`src/rtl/ex_mem_stage.sv`:
```
// EX->MEM pipeline stage: registered result/control bundle behind a
// 2-entry skid buffer, plus BEQ/BNE redirect resolution.
module ex_mem_stage #(
   parameter int DATA_W = 32,
   parameter int RA_W   = 5
) (
   input  logic              clk,
   input  logic              rst_n,
   input  logic              flush,
   input  logic              in_valid,
   output logic              in_ready,
   input  logic [3:0]        in_alu_ctrl,
   input  logic [DATA_W-1:0] in_result,
   input  logic              in_zero,
   input  logic              in_overflow,
   input  logic              in_branch,
   input  logic [DATA_W-1:0] in_br_target,
   input  logic [DATA_W-1:0] in_store_data,
   input  logic [RA_W-1:0]   in_rd,
   input  logic              in_reg_write,
   input  logic              in_mem_read,
   input  logic              in_mem_write,
   output logic              out_valid,
   input  logic              out_ready,
   output logic [DATA_W-1:0] out_result,
   output logic              out_overflow,
   output logic [DATA_W-1:0] out_store_data,
   output logic [RA_W-1:0]   out_rd,
   output logic              out_reg_write,
   output logic              out_mem_read,
   output logic              out_mem_write,
   output logic              br_taken,
   output logic [DATA_W-1:0] br_pc
);

   typedef struct packed {
      logic [DATA_W-1:0] result;
      logic              overflow;
      logic [DATA_W-1:0] store_data;
      logic [RA_W-1:0]   rd;
      logic              reg_write;
      logic              mem_read;
      logic              mem_write;
   } entry_t;

   entry_t main_q;
   entry_t skid_q;
   entry_t in_e;
   logic   main_v;
   logic   skid_v;
   logic   in_ready_q;
   logic   acc;
   logic   pop;
   logic   take;
   logic   is_br_code;
   logic   main_v_n;
   logic   skid_v_n;
   logic   ld_main_in;
   logic   ld_main_skid;
   logic   ld_skid;

   assign in_e = '{
      result:     in_result,
      overflow:   in_overflow,
      store_data: in_store_data,
      rd:         in_rd,
      reg_write:  in_reg_write,
      mem_read:   in_mem_read,
      mem_write:  in_mem_write
   };

   assign acc = in_valid & in_ready_q;
   assign pop = main_v & out_ready;

   // ALU zero already encodes "condition true" for both BEQ and BNE
   assign is_br_code = (in_alu_ctrl == 4'b1010) |
                       (in_alu_ctrl == 4'b1011);
   assign take = acc & in_branch & in_zero & is_br_code;

   always_comb begin
      main_v_n     = main_v;
      skid_v_n     = skid_v;
      ld_main_in   = 1'b0;
      ld_main_skid = 1'b0;
      ld_skid      = 1'b0;
      if (!main_v) begin
         main_v_n   = acc;
         ld_main_in = acc;
      end else if (pop) begin
         if (skid_v) begin
            ld_main_skid = 1'b1;
            skid_v_n     = 1'b0;
         end else begin
            ld_main_in = acc;
            main_v_n   = acc;
         end
      end else if (acc) begin
         ld_skid  = 1'b1;
         skid_v_n = 1'b1;
      end
   end

   always_ff @(posedge clk) begin
      if (!rst_n) begin
         main_v     <= 1'b0;
         skid_v     <= 1'b0;
         in_ready_q <= 1'b0;
         br_taken   <= 1'b0;
         br_pc      <= '0;
         main_q     <= '0;
         skid_q     <= '0;
      end else if (flush) begin
         main_v     <= 1'b0;
         skid_v     <= 1'b0;
         in_ready_q <= 1'b1;
         br_taken   <= 1'b0;
      end else begin
         main_v     <= main_v_n;
         skid_v     <= skid_v_n;
         in_ready_q <= ~skid_v_n;
         br_taken   <= take;
         if (take)
            br_pc <= in_br_target;
         if (ld_main_in)
            main_q <= in_e;
         else if (ld_main_skid)
            main_q <= skid_q;
         if (ld_skid)
            skid_q <= in_e;
      end
   end

   assign in_ready       = in_ready_q;
   assign out_valid      = main_v;
   assign out_result     = main_q.result;
   assign out_overflow   = main_q.overflow;
   assign out_store_data = main_q.store_data;
   assign out_rd         = main_q.rd;
   assign out_reg_write  = main_q.reg_write;
   assign out_mem_read   = main_q.mem_read;
   assign out_mem_write  = main_q.mem_write;

endmodule
```
`config.mk`:
```
export PLATFORM = ihp-sg13g2
export DESIGN_NAME = ex_mem_stage
export DESIGN_NICKNAME = d
export VERILOG_FILES = /design/src/rtl/ex_mem_stage.sv
export SDC_FILE = /design/constraint.sdc
export NUM_CORES = 1
export LEC_CHECK = 0
export ABC_AREA = 1
export BUFFER_PORTS_ARGS = -buffer_cell sg13g2_buf_2
export CAP_MARGIN = 10
export CORE_MARGIN = 20
export CORE_UTILIZATION = 50
export CTS_CLUSTER_DIAMETER = 100
export CTS_CLUSTER_SIZE = 4
export DETAILED_ROUTE_END_ITERATION = 10
export PLACE_DENSITY = 0.79
export SLEW_MARGIN = 20
export SYNTH_ARGS = -nofsm -noshare
export SYNTH_HDL_FRONTEND = slang
export SYNTH_SLANG_ARGS = --single-unit
```
`constraint.sdc`:
```
create_clock -name clk -period 1.3 [get_ports clk]
set_input_delay 0 -clock clk [delete_from_list [all_inputs] [get_ports clk]]
set_output_delay 0 -clock clk [all_outputs]
set_load 0.005 [all_outputs]
```
==> run summary, run 1 <==
status -> finished with violations
failing checks -> max-fanout violations
Antenna Cells -> 0
I/O Buffers -> 222
clock latency on the worst-skew pair -> 0.37 ns
Total GRT Usage -> 10.5%
Routed Antenna Nets -> 0
routed len/inst -> 22.6 µm
r2r worst-path depth -> 10
CTS tree -> built
Worst Setup SP -> out_valid
initial antenna violation count -> 0
fin area -> 24000 µm²
Startpoint Class -> flop
vias per std cell -> 5.12
Post-route DRC -> 0
total setup buffers inserted after CTS -> 0
total grt overflow -> 0
Power per Cell Area -> 596 nW/µm²
Fin. Hold Viols -> 0
post-placement cell count -> 1611
end of the worst register-to-register path -> out_result[11]
Max Cap Viol -> 0
Seq/Total Area, Yosys -> 52.0%
Final Cycle Share -> 91.8%
GPL Wtd Cong -> 0.592
dpl hpwl -> 29.2 mm
mean area per synthesized cell -> 14.8 µm²
Area Growth Syn to Fin -> 40.1%
Worst Setup End Kind -> flop
Post-Syn Area -> 17200 µm²
CP endpoint -> out_result[11]
largest net degree at the start of global routing -> 17
# setup viols final -> 0
DIE WIDTH -> 225 µm
Worst Hold Class -> primary input to flop
placed inst area -> 20600 µm²
max-fanout violation count -> 1
clock-pin slew on the worst setup and hold paths -> 0.03 ns
CP required -> 1.56 ns
die area -> 50700 µm²
yosys warns -> 1
clk_skew -> 0.00891 ns
TNS Setup -> 0 ns
flops & latches, synth -> 182
max frequency -> 838 MHz
clk root buf -> buf_8
CTS sink cnt -> 182
Row Count -> 48
post-route insts no fill -> 1784
Max clock buf depth -> 3
1st-pass router iterations -> 5
Yosys cell types -> 20
reg-to-reg startpoint -> out_valid
Num CTS Buffers -> 49
cell count after synthesis -> 1156
number of global-route vias before repair -> 9337
vias -> 9126
n_taps -> 0
Iter 0 DRT Violations -> 479
max_slew headroom -> 92.8%
RSZ-0062 raised after global routing -> false
first-pass GRT wire length -> 62.6 mm
Data arrival, critical path -> 1.45 ns
VDD IR max -> 9.63 mV
leakage -> 770 nW
Die Y -> 225 µm
H-tree levels -> 5
final max-slew violation count -> 0
starting density of the core -> 51.2%
Reg2Reg Setup Slack -> 0.11 ns
utilization after layout -> 71.7%
final worst path period need -> 1.19 ns
core area -> 33500 µm²
final layout net count -> 1892
share of layout cells above drive strength 1 -> 18.0%
WL final -> 40.3 mm
Top Ports -> 224
Crit Path Category -> flop to flop
Slew @ Worst Pin -> 0.182 ns
CP max FO -> 8
==> registers in the layout, indices dropped and copies added, names as in the netlist <==
signal	count
skid_q	73
br_pc	32
out_result	32
out_store_data	32
out_rd	5
br_taken	1
in_ready	1
out_mem_read	1
out_mem_write	1
out_overflow	1
out_reg_write	1
out_valid	1
skid_v	1
==> cells by family after synthesis <==
| family | Yosys count | synth area share, % |
|---|---|---|
| other | 1 | 0.0423 |
| buffers and inverters | 164 | 8.69 |
| and+or+nand+nor | 661 | 31.5 |
| AOI/OAI and AO/OA | 148 | 7.83 |
| DFF | 182 | 52.0 |
==> critical path, cell delays in order, from the launching register on <==
cell	delay, ns
dfrbpq_1	0.22
inv_1	0.06
nor2_1	0.10
nor2_1	0.06
nand2_2	0.09
buf_4	0.14
buf_4	0.12
buf_4	0.12
nand2b_1	0.08
nand2_1	0.04
nor2_1	0.04
==> routing by layer <==
layer | routed length [µm] | track usage (%) | share of wire (%)
Metal5 | 30 | 0 | 0.075
Metal4 | 1250 | 0.224 | 3.1
Metal3 | 16800 | 15.7 | 42
Metal2 | 22200 | 27.2 | 55
==> power breakdown <==
group          internal (mW)  total [mW]  switching (mW)
sequential              7.74        7.78          0.0385
clock                   3.67        5.47            1.80
combinational          0.561        1.07           0.512
total                   12.0        14.3            2.35
==> cells in the mapped netlist <==
library cell,n,area share (%)
nand2_1,260,11
dfrbpq_1,182,52
nor2_1,140,5.9
inv_1,77,2.4
nand3_1,75,4.0
a21oi_1,74,3.9
nor2b_1,74,3.9
o21ai_1,74,3.9
nand2b_1,73,3.9
nand3b_1,32,2.4
buf_2,31,1.6
buf_4,21,1.8
buf_1,20,0.85
buf_8,14,1.9
and2_1,3,0.16
nand2_2,2,0.13
inv_4,1,0.063
nor2_2,1,0.063
nor3_2,1,0.095
tiehi,1,0.042
==> metrics by stage <==
step / setup WS (ns) / total power [mW] / hold slack [ns]
2_1_floorplan: 0.414 / 8.34 / 0.114
3_3_place_gp: 0.0974 / 8.65 / 0.214
3_5_place_dp: 0.0146 / 8.67 / 0.215
4_1_cts: 0.0250 / 14.3 / 0.0116
5_1_grt: 0.00611 / 14.7 / 0.0644
6_report: 0.107 / 14.3 / 0.0425
==> cell type report <==
| class | instances | area, µm² |
|---|---|---|
| clock buffers | 49 | 1500 |
| clock inverters | 10 | 54.4 |
| fillers | 1537 | 9490 |
| inverters | 78 | 432 |
| multi-input cells | 809 | 6750 |
| flip-flops and latches | 182 | 8920 |
| tie cells | 182 | 1320 |
| repair buffers | 474 | 5070 |
==> worst min path at each step <==
stage	from	to	slack (ns)	cells after the start
after floorplan	flush	out_valid	0.11	3
after global placement	in_store_data[12]	skid_q[20]	0.21	3
after detailed placement	in_store_data[12]	skid_q[20]	0.21	3
after CTS	in_alu_ctrl[1]	br_pc[1]	0.01	6
after global routing	in_alu_ctrl[1]	br_pc[1]	0.06	6
final	in_alu_ctrl[1]	br_pc[1]	0.04	6
==> timing repair <==
action | CTS | global route
endpoints found under the hold margin | 181 | 0
gates resized for setup | 0 | 8
hold buffers | 114 | 0
setup endpoints to repair | 0 | 58
==> layout by cell type (no fill, tap or decap), types with 37 or more instances in the layout <==
cell type      Yosys  final
a21oi_1           74     74
buf_1             20     96
buf_2             31    250
buf_8             14     37
dfrbpq_1         182    182
dlygate4sd3_1      0    114
inv_1             77     86
nand2_1          260    258
nand2b_1          73     73
nand3_1           75     75
nor2_1           140    140
nor2b_1           74     74
o21ai_1           74     74
tiehi              1    182
Power figures use the tool's default switching activity.
==> run 2, diff against run 1 <==
--- a/config.mk
+++ b/config.mk
@@ -10,10 +10,12 @@
 export CAP_MARGIN = 10
 export CORE_MARGIN = 20
 export CORE_UTILIZATION = 50
+export CTS_BUF_LIST = sg13g2_buf_4 sg13g2_buf_8 sg13g2_buf_16
 export CTS_CLUSTER_DIAMETER = 100
 export CTS_CLUSTER_SIZE = 4
 export DETAILED_ROUTE_END_ITERATION = 10
 export PLACE_DENSITY = 0.79
+export SKIP_LAST_GASP = 1
 export SLEW_MARGIN = 20
 export SYNTH_ARGS = -nofsm -noshare
 export SYNTH_HDL_FRONTEND = slang
==> run summary, run 2 (synthesis results as in run 1) <==
# setup viols final -> 0 (unchanged)
post-route insts no fill -> 1784 (unchanged)
Worst Setup End Kind -> flop (unchanged)
Final Cycle Share -> 92.1% (was 91.8%)
crit-path cells -> inv_1 > nor2_1 > nor2_1 > nand2_2 > buf_2 > buf_1 > nand2b_1 > nand2_1 > nor2_1 (was inv_1 > nor2_1 > nor2_1 > nand2_2 > buf_4 > buf_4 > buf_4 > nand2b_1 > nand2_1 > nor2_1)
Area Growth Syn to Fin -> 40.1% (about the same)
Worst path max stage delay -> 0.21 ns (was 0.22 ns)
Die Y -> 225 µm (unchanged)
max frequency -> 835 MHz (was 838 MHz)
clock latency on the worst-skew pair -> 0.37 ns (about the same)
placed inst area -> 20600 µm² (unchanged)
die area -> 50700 µm² (unchanged)
slowest CP cell -> dfrbpq_1 (unchanged)
dpl ws -> 0.0146 ns (unchanged)
vias -> 9131 (was 9126)
Data arrival, critical path -> 1.44 ns (was 1.45 ns)
dpl hpwl -> 29.2 mm (unchanged)
largest net degree at the start of global routing -> 17 (unchanged)
DIE WIDTH -> 225 µm (unchanged)
Routed Antenna Nets -> 0 (unchanged)
share of layout cells above drive strength 1 -> 17.9% (was 18.0%)
Top reg by flops -> skid_q (unchanged)
GPL Wtd Cong -> 0.592 (unchanged)
core area -> 33500 µm² (unchanged)
clk root buf -> buf_8 (unchanged)
first-pass GRT wire length -> 62.6 mm (unchanged)
Metal3 WL post-DR -> 16.8 mm (about the same)
Worst Hold Class -> primary input to flop (unchanged)
reg-to-reg startpoint -> out_valid (unchanged)
Metal4 WL post-DR -> 1.36 mm (was 1.25 mm)
Max Cap Viol -> 0 (unchanged)
PnR worst setup slack -> 0.102 ns (was 0.107 ns)
Num CTS Buffers -> 49 (unchanged)
total grt overflow -> 0 (unchanged)
filler cell count -> 1536 (was 1537)
status -> finished with violations (unchanged)
most common cell after layout, fill and taps aside -> nand2_1 (unchanged)
Top Ports -> 224 (unchanged)
max_slew headroom -> 92.7% (was 92.8%)
fin area -> 24000 µm² (about the same)
I/O Buffers -> 222 (unchanged)
CP Buf/Inv Count -> 3 (was 4)
H-tree levels -> 5 (unchanged)
post-placement cell count -> 1611 (unchanged)
CTS tree -> built (unchanged)
total setup buffers inserted after CTS -> 0 (unchanged)
leakage -> 770 nW (about the same)
clock-pin slew on the worst setup and hold paths -> 0.03 ns (about the same)
Reg2Reg Setup Slack -> 0.10 ns (was 0.11 ns)
utilization after layout -> 71.7% (about the same)
failing checks -> max-fanout violations (unchanged)
number of global-route vias before repair -> 9337 (unchanged)
endpoint of the worst hold path -> br_pc[1] (unchanged)
Fin. Hold Viols -> 0 (unchanged)
CTS sink cnt -> 182 (unchanged)
RSZ-0062 raised after global routing -> true (was false)
Antenna Cells -> 0 (unchanged)
hold depth -> 6 (unchanged)
VDD IR max -> 9.63 mV (about the same)
Crit Path Category -> flop to flop (unchanged)
CP required -> 1.54 ns (was 1.56 ns)
clk_skew -> 0.00891 ns (about the same)
max-fanout violation count -> 1 (unchanged)
Post-route DRC -> 0 (unchanged)
1st-pass router iterations -> 5 (unchanged)
initial antenna violation count -> 0 (unchanged)
Total GRT Usage -> 10.5% (unchanged)
Power per Cell Area -> 596 nW/µm² (about the same)
WL final -> 40.3 mm (about the same)
r2r worst-path depth -> 9 (was 10)
Iter 0 DRT Violations -> 468 (was 479)
end of the worst register-to-register path -> out_store_data[2] (was out_result[11])
final worst path period need -> 1.20 ns (was 1.19 ns)
max reg flops -> 73 (unchanged)
final max-slew violation count -> 0 (unchanged)
hold_sp -> in_alu_ctrl[1] (unchanged)
starting density of the core -> 51.2% (unchanged)
Max clock buf depth -> 3 (unchanged)
Overall Power -> 14.3 mW (about the same)
most frequent cells in the layout -> 258 x nand2_1, 249 x buf_2, 182 x dfrbpq_1, 182 x tiehi, 140 x nor2_1 (was 258 x nand2_1, 250 x buf_2, 182 x dfrbpq_1, 182 x tiehi, 140 x nor2_1)
CP max FO -> 8 (unchanged)
routed len/inst -> 22.6 µm (about the same)
final layout net count -> 1892 (unchanged)
Most Frequent Cell on Critical Path -> nor2_1
vias per std cell -> 5.12 (about the same)
Slew @ Worst Pin -> 0.182 ns (about the same)
Row Count -> 48 (unchanged)
CP top delay family -> simple AND/OR/NAND/NOR gates (was buffers and inverters)
n_taps -> 0 (unchanged)
Metal2 wire length -> 22.1 mm (was 22.2 mm)
Startpoint Class -> flop (unchanged)
## run 2: cell types whose count changed in the layout (fill, tap and decap cells not counted)
cell and delta:
buf_1 +1, buf_2 -1
## run 2: where the power goes
group,internal (mW),switching (mW)
sequential,7.74,0.0385
clock,3.67,1.80
combinational,0.561,0.511
## run 2: worst min-delay path, cell delays in order
cell	delay, ns
buf_2	0.06
nand2_1	0.06
nor3_2	0.06
nand3b_1	0.06
nand2_1	0.05
nor2_1	0.05
## run 2: cell type report
cell class | instances | area [µm²] | area share [%]
flip-flops and latches | 182 | 8920 | 37.1
multi-input cells | 809 | 6750 | 28.1
repair buffers | 474 | 5060 | 21.1
clock buffers | 49 | 1500 | 6.26
tie cells | 182 | 1320 | 5.49
inverters | 78 | 432 | 1.80
clock inverters | 10 | 54.4 | 0.226
## run 2: worst max path at each step
stage / slack, ns / start / to / cells after the start
after global placement: 0.1 / skid_v / out_store_data[18] / 10
final: 0.10 / out_valid / out_store_data[2] / 9
after CTS: 0.02 / skid_v / out_store_data[14] / 10
after detailed placement: 0.01 / skid_v / out_store_data[14] / 10
after floorplan: 0.41 / in_ready / out_result[29] / 9
after global routing: -0.004 / out_valid / out_store_data[31] / 9
## run 2: through the flow
step / hold WS [ns] / setup TNS, ns
3_3_place_gp: 0.214 / 0
2_1_floorplan: 0.114 / 0
6_report: 0.0422 / 0
5_1_grt: 0.0644 / -0.00408
3_5_place_dp: 0.215 / 0
4_1_cts: 0.0116 / 0
## run 2: timing repair
| action | CTS | global route |
|---|---|---|
| endpoints found under the setup margin | 0 | 58 |
| endpoints found under the hold margin | 181 | 0 |
| gates resized for setup | 0 | 7 |
| hold buffers | 114 | 0 |
## run 2: per-layer routing
layer	vias up	part of all wire, %	GRT usage, %
Metal1	4848	-	-
Metal2	4045	55	27.2
Metal3	236	42	15.7
Metal4	2	3.4	0.224
Metal5	-	0.0025	0
==> run 3, diff against run 2 <==
--- a/config.mk
+++ b/config.mk
@@ -14,8 +14,8 @@
 export CTS_CLUSTER_DIAMETER = 100
 export CTS_CLUSTER_SIZE = 4
 export DETAILED_ROUTE_END_ITERATION = 10
+export GPL_TIMING_DRIVEN = 0
 export PLACE_DENSITY = 0.79
-export SKIP_LAST_GASP = 1
 export SLEW_MARGIN = 20
 export SYNTH_ARGS = -nofsm -noshare
 export SYNTH_HDL_FRONTEND = slang
==> constraint.sdc (replaced) <==
create_clock -name clk -period 1.3 [get_ports clk]
set_input_delay 0.195 -clock clk [delete_from_list [all_inputs] [get_ports clk]]
set_output_delay 0.195 -clock clk [all_outputs]
set_load 0.005 [all_outputs]
==> run summary, run 3 (synthesis results as in run 1) <==
status -> finished with violations (unchanged)
failing checks -> max-fanout violations (unchanged)
most common cell after layout, fill and taps aside -> buf_2 (was nand2_1)
share of layout cells above drive strength 1 -> 23.1% (was 17.9%)
CTS tree -> built (unchanged)
CTS sink cnt -> 182 (unchanged)
hold_sp -> in_mem_read (was in_alu_ctrl[1])
Worst path max stage delay -> 0.17 ns (was 0.21 ns)
Startpoint Class -> flop (unchanged)
Power per Cell Area -> 618 nW/µm² (was 596 nW/µm²)
clock-pin slew on the worst setup and hold paths -> 0.03 ns (about the same)
leakage -> 812 nW (was 770 nW)
max reg flops -> 73 (unchanged)
GPL Wtd Cong -> 0.586 (was 0.592)
routed len/inst -> 23.5 µm (was 22.6 µm)
initial antenna violation count -> 0 (unchanged)
max frequency -> 824 MHz (was 835 MHz)
I/O Buffers -> 221 (was 222)
Most Frequent Cell on Critical Path -> nand2_1 (was nor2_1)
Iter 0 DRT Violations -> 367 (was 468)
Die Y -> 225 µm (unchanged)
crit-path cells -> inv_1 > nand2_1 > nand2_1 > nand2_2 > buf_8 > buf_8 > buf_8 > buf_2 > nand2_1 > nand2_1 > nor2b_1 > nor2_1 (was inv_1 > nor2_1 > nor2_1 > nand2_2 > buf_2 > buf_1 > nand2b_1 > nand2_1 > nor2_1)
reg-to-reg startpoint -> skid_v (was out_valid)
Row Count -> 48 (unchanged)
clk root buf -> buf_8 (unchanged)
RSZ-0062 raised after global routing -> false (was true)
clk_skew -> 0.00648 ns (was 0.00891 ns)
Fin. Hold Viols -> 0 (unchanged)
H-tree levels -> 5 (unchanged)
1st-pass router iterations -> 4 (was 5)
Global Route Metal2 Usage -> 26.4% (was 27.2%)
dpl hpwl -> 31.7 mm (was 29.2 mm)
max_slew headroom -> 90.6% (was 92.7%)
PnR worst setup slack -> 0.0865 ns (was 0.102 ns)
slowest CP cell -> dfrbpq_1 (unchanged)
Area Growth Syn to Fin -> 33.6% (was 40.1%)
hold_ws -> 0.0371 ns (was 0.0422 ns)
post-placement cell count -> 1643 (was 1611)
total grt overflow -> 0 (unchanged)
filler cell count -> 1658 (was 1536)
Routed Antenna Nets -> 0 (unchanged)
largest net degree at the start of global routing -> 17 (unchanged)
final layout net count -> 1815 (was 1892)
hold_buf cts -> 0 (was 114)
n_taps -> 0 (unchanged)
Total GRT Usage -> 10.5% (about the same)
post-route insts no fill -> 1707 (was 1784)
clock latency on the worst-skew pair -> 0.37 ns (about the same)
register share of total power -> 54.9% (was 54.3%)
VDD IR max -> 11.7 mV (was 9.63 mV)
TNS Setup -> 0 ns (unchanged)
Antenna Cells -> 0 (unchanged)
vias per std cell -> 5.09 (was 5.12)
die area -> 50700 µm² (unchanged)
Post-route DRC -> 0 (unchanged)
first-pass GRT wire length -> 61.7 mm (was 62.6 mm)
Metal4 usage -> 0.0602% (was 0.224%)
max-fanout violation count -> 1 (unchanged)
Final Cycle Share -> 93.3% (was 92.1%)
GR peak layer -> Metal2 (unchanged)
final max-slew violation count -> 0 (unchanged)
CP required -> 1.55 ns (was 1.54 ns)
final worst path period need -> 1.21 ns (was 1.20 ns)
Num CTS Buffers -> 49 (unchanged)
CP max FO -> 8 (unchanged)
Max Cap Viol -> 0 (unchanged)
WL final -> 40.2 mm (was 40.3 mm)
Data arrival, critical path -> 1.47 ns (was 1.44 ns)
global-route Metal3 utilization -> 16.7% (was 15.7%)
combinational power share -> 6.6% (was 7.5%)
P_int -> 11.9 mW (was 12.0 mW)
# setup viols final -> 0 (unchanged)
Top reg by flops -> skid_q (unchanged)
core area -> 33500 µm² (unchanged)
Worst Setup SP -> skid_v (was out_valid)
Worst Hold Class -> primary input to flop (unchanged)
Max clock buf depth -> 3 (unchanged)
number of global-route vias before repair -> 8852 (was 9337)
vias -> 8687 (was 9131)
Top Ports -> 224 (unchanged)
dpl ws -> -0.339 ns (was 0.0146 ns)
starting density of the core -> 51.2% (unchanged)
Worst Setup End Kind -> flop (unchanged)
Switching Fraction -> 16.3% (was 16.4%)
most frequent cells in the layout -> 282 x buf_2, 259 x nand2_1, 182 x dfrbpq_1, 182 x tiehi, 138 x nor2_1 (was 258 x nand2_1, 249 x buf_2, 182 x dfrbpq_1, 182 x tiehi, 140 x nor2_1)
utilization after layout -> 68.4% (was 71.7%)
DIE WIDTH -> 225 µm (unchanged)
Clock power frac -> 38.6% (was 38.2%)
Slew @ Worst Pin -> 0.236 ns (was 0.182 ns)
Net Switching -> 2.32 mW (was 2.35 mW)
Crit Path Category -> flop to flop (unchanged)
run 3: cell types whose count changed in the layout (fill, tap and decap cells not counted), sizes merged:
| cell | change |
|---|---|
| dlygate4sd3 | -114 |
| buf | +37 |
run 3: per-stage QoR:
stage	power (mW)	cell area, µm²
after detailed placement	8.73	21100
after floorplan	8.34	18500
after CTS	14.2	22700
after global placement	8.67	20500
final	14.2	22900
after global routing	14.6	22900
run 3: timing repair:
item	in CTS	in global routing
pin swaps	1	5
setup buffers	0	5
cloned	0	0
gates resized for setup	40	36
endpoints found under the setup margin	127	125
run 3: power by group through the flow:
stage / clock network, mW / logic (mW) / registers [mW]
after detailed placement: 0 / 0.892 / 7.84
final: 5.47 / 0.933 / 7.78
after global routing: 5.78 / 1.04 / 7.78
after floorplan: 0 / 0.497 / 7.84
after global placement: 0 / 0.833 / 7.84
after CTS: 5.53 / 0.909 / 7.77
run 3: path summary, 6_finish.rpt:
path / slack (ns) / cells past startpoint / to
max: 0.09 / 12 / out_result[16]
min: 0.04 / 3 / skid_q[1]
max reg2reg: 0.09 / 12 / out_result[16]
min reg2reg: 0.29 / 2 / skid_q[47]
run 3: metal layers:
metal / wire length, µm / up-vias / part of all wire [%]
Metal1: - / 4680 / -
Metal2: 21100 / 3805 / 53
Metal3: 17900 / 200 / 44
Metal4: 1200 / 2 / 3.0
Metal5: 10 / - / 0.025
run 3: cell type report:
| cell class | count | area, µm² | share of cell area, % |
|---|---|---|---|
| sequential | 182 | 8920 | 38.9 |
| multi-input combinational | 809 | 6750 | 29.5 |
| timing repair buffer | 311 | 2890 | 12.6 |
| clock buffer | 49 | 1500 | 6.56 |
| tie | 182 | 1320 | 5.76 |
| buffer | 86 | 1060 | 4.63 |
| inverter | 78 | 432 | 1.88 |
| clock inverter | 10 | 54.4 | 0.237 |
run 3: critical path: cells and delay by family (launching register included):
family,cells,cell delay (ns)
buffers and inverters,5,0.44
flip-flops,1,0.17
AND/OR/NAND/NOR,7,0.48
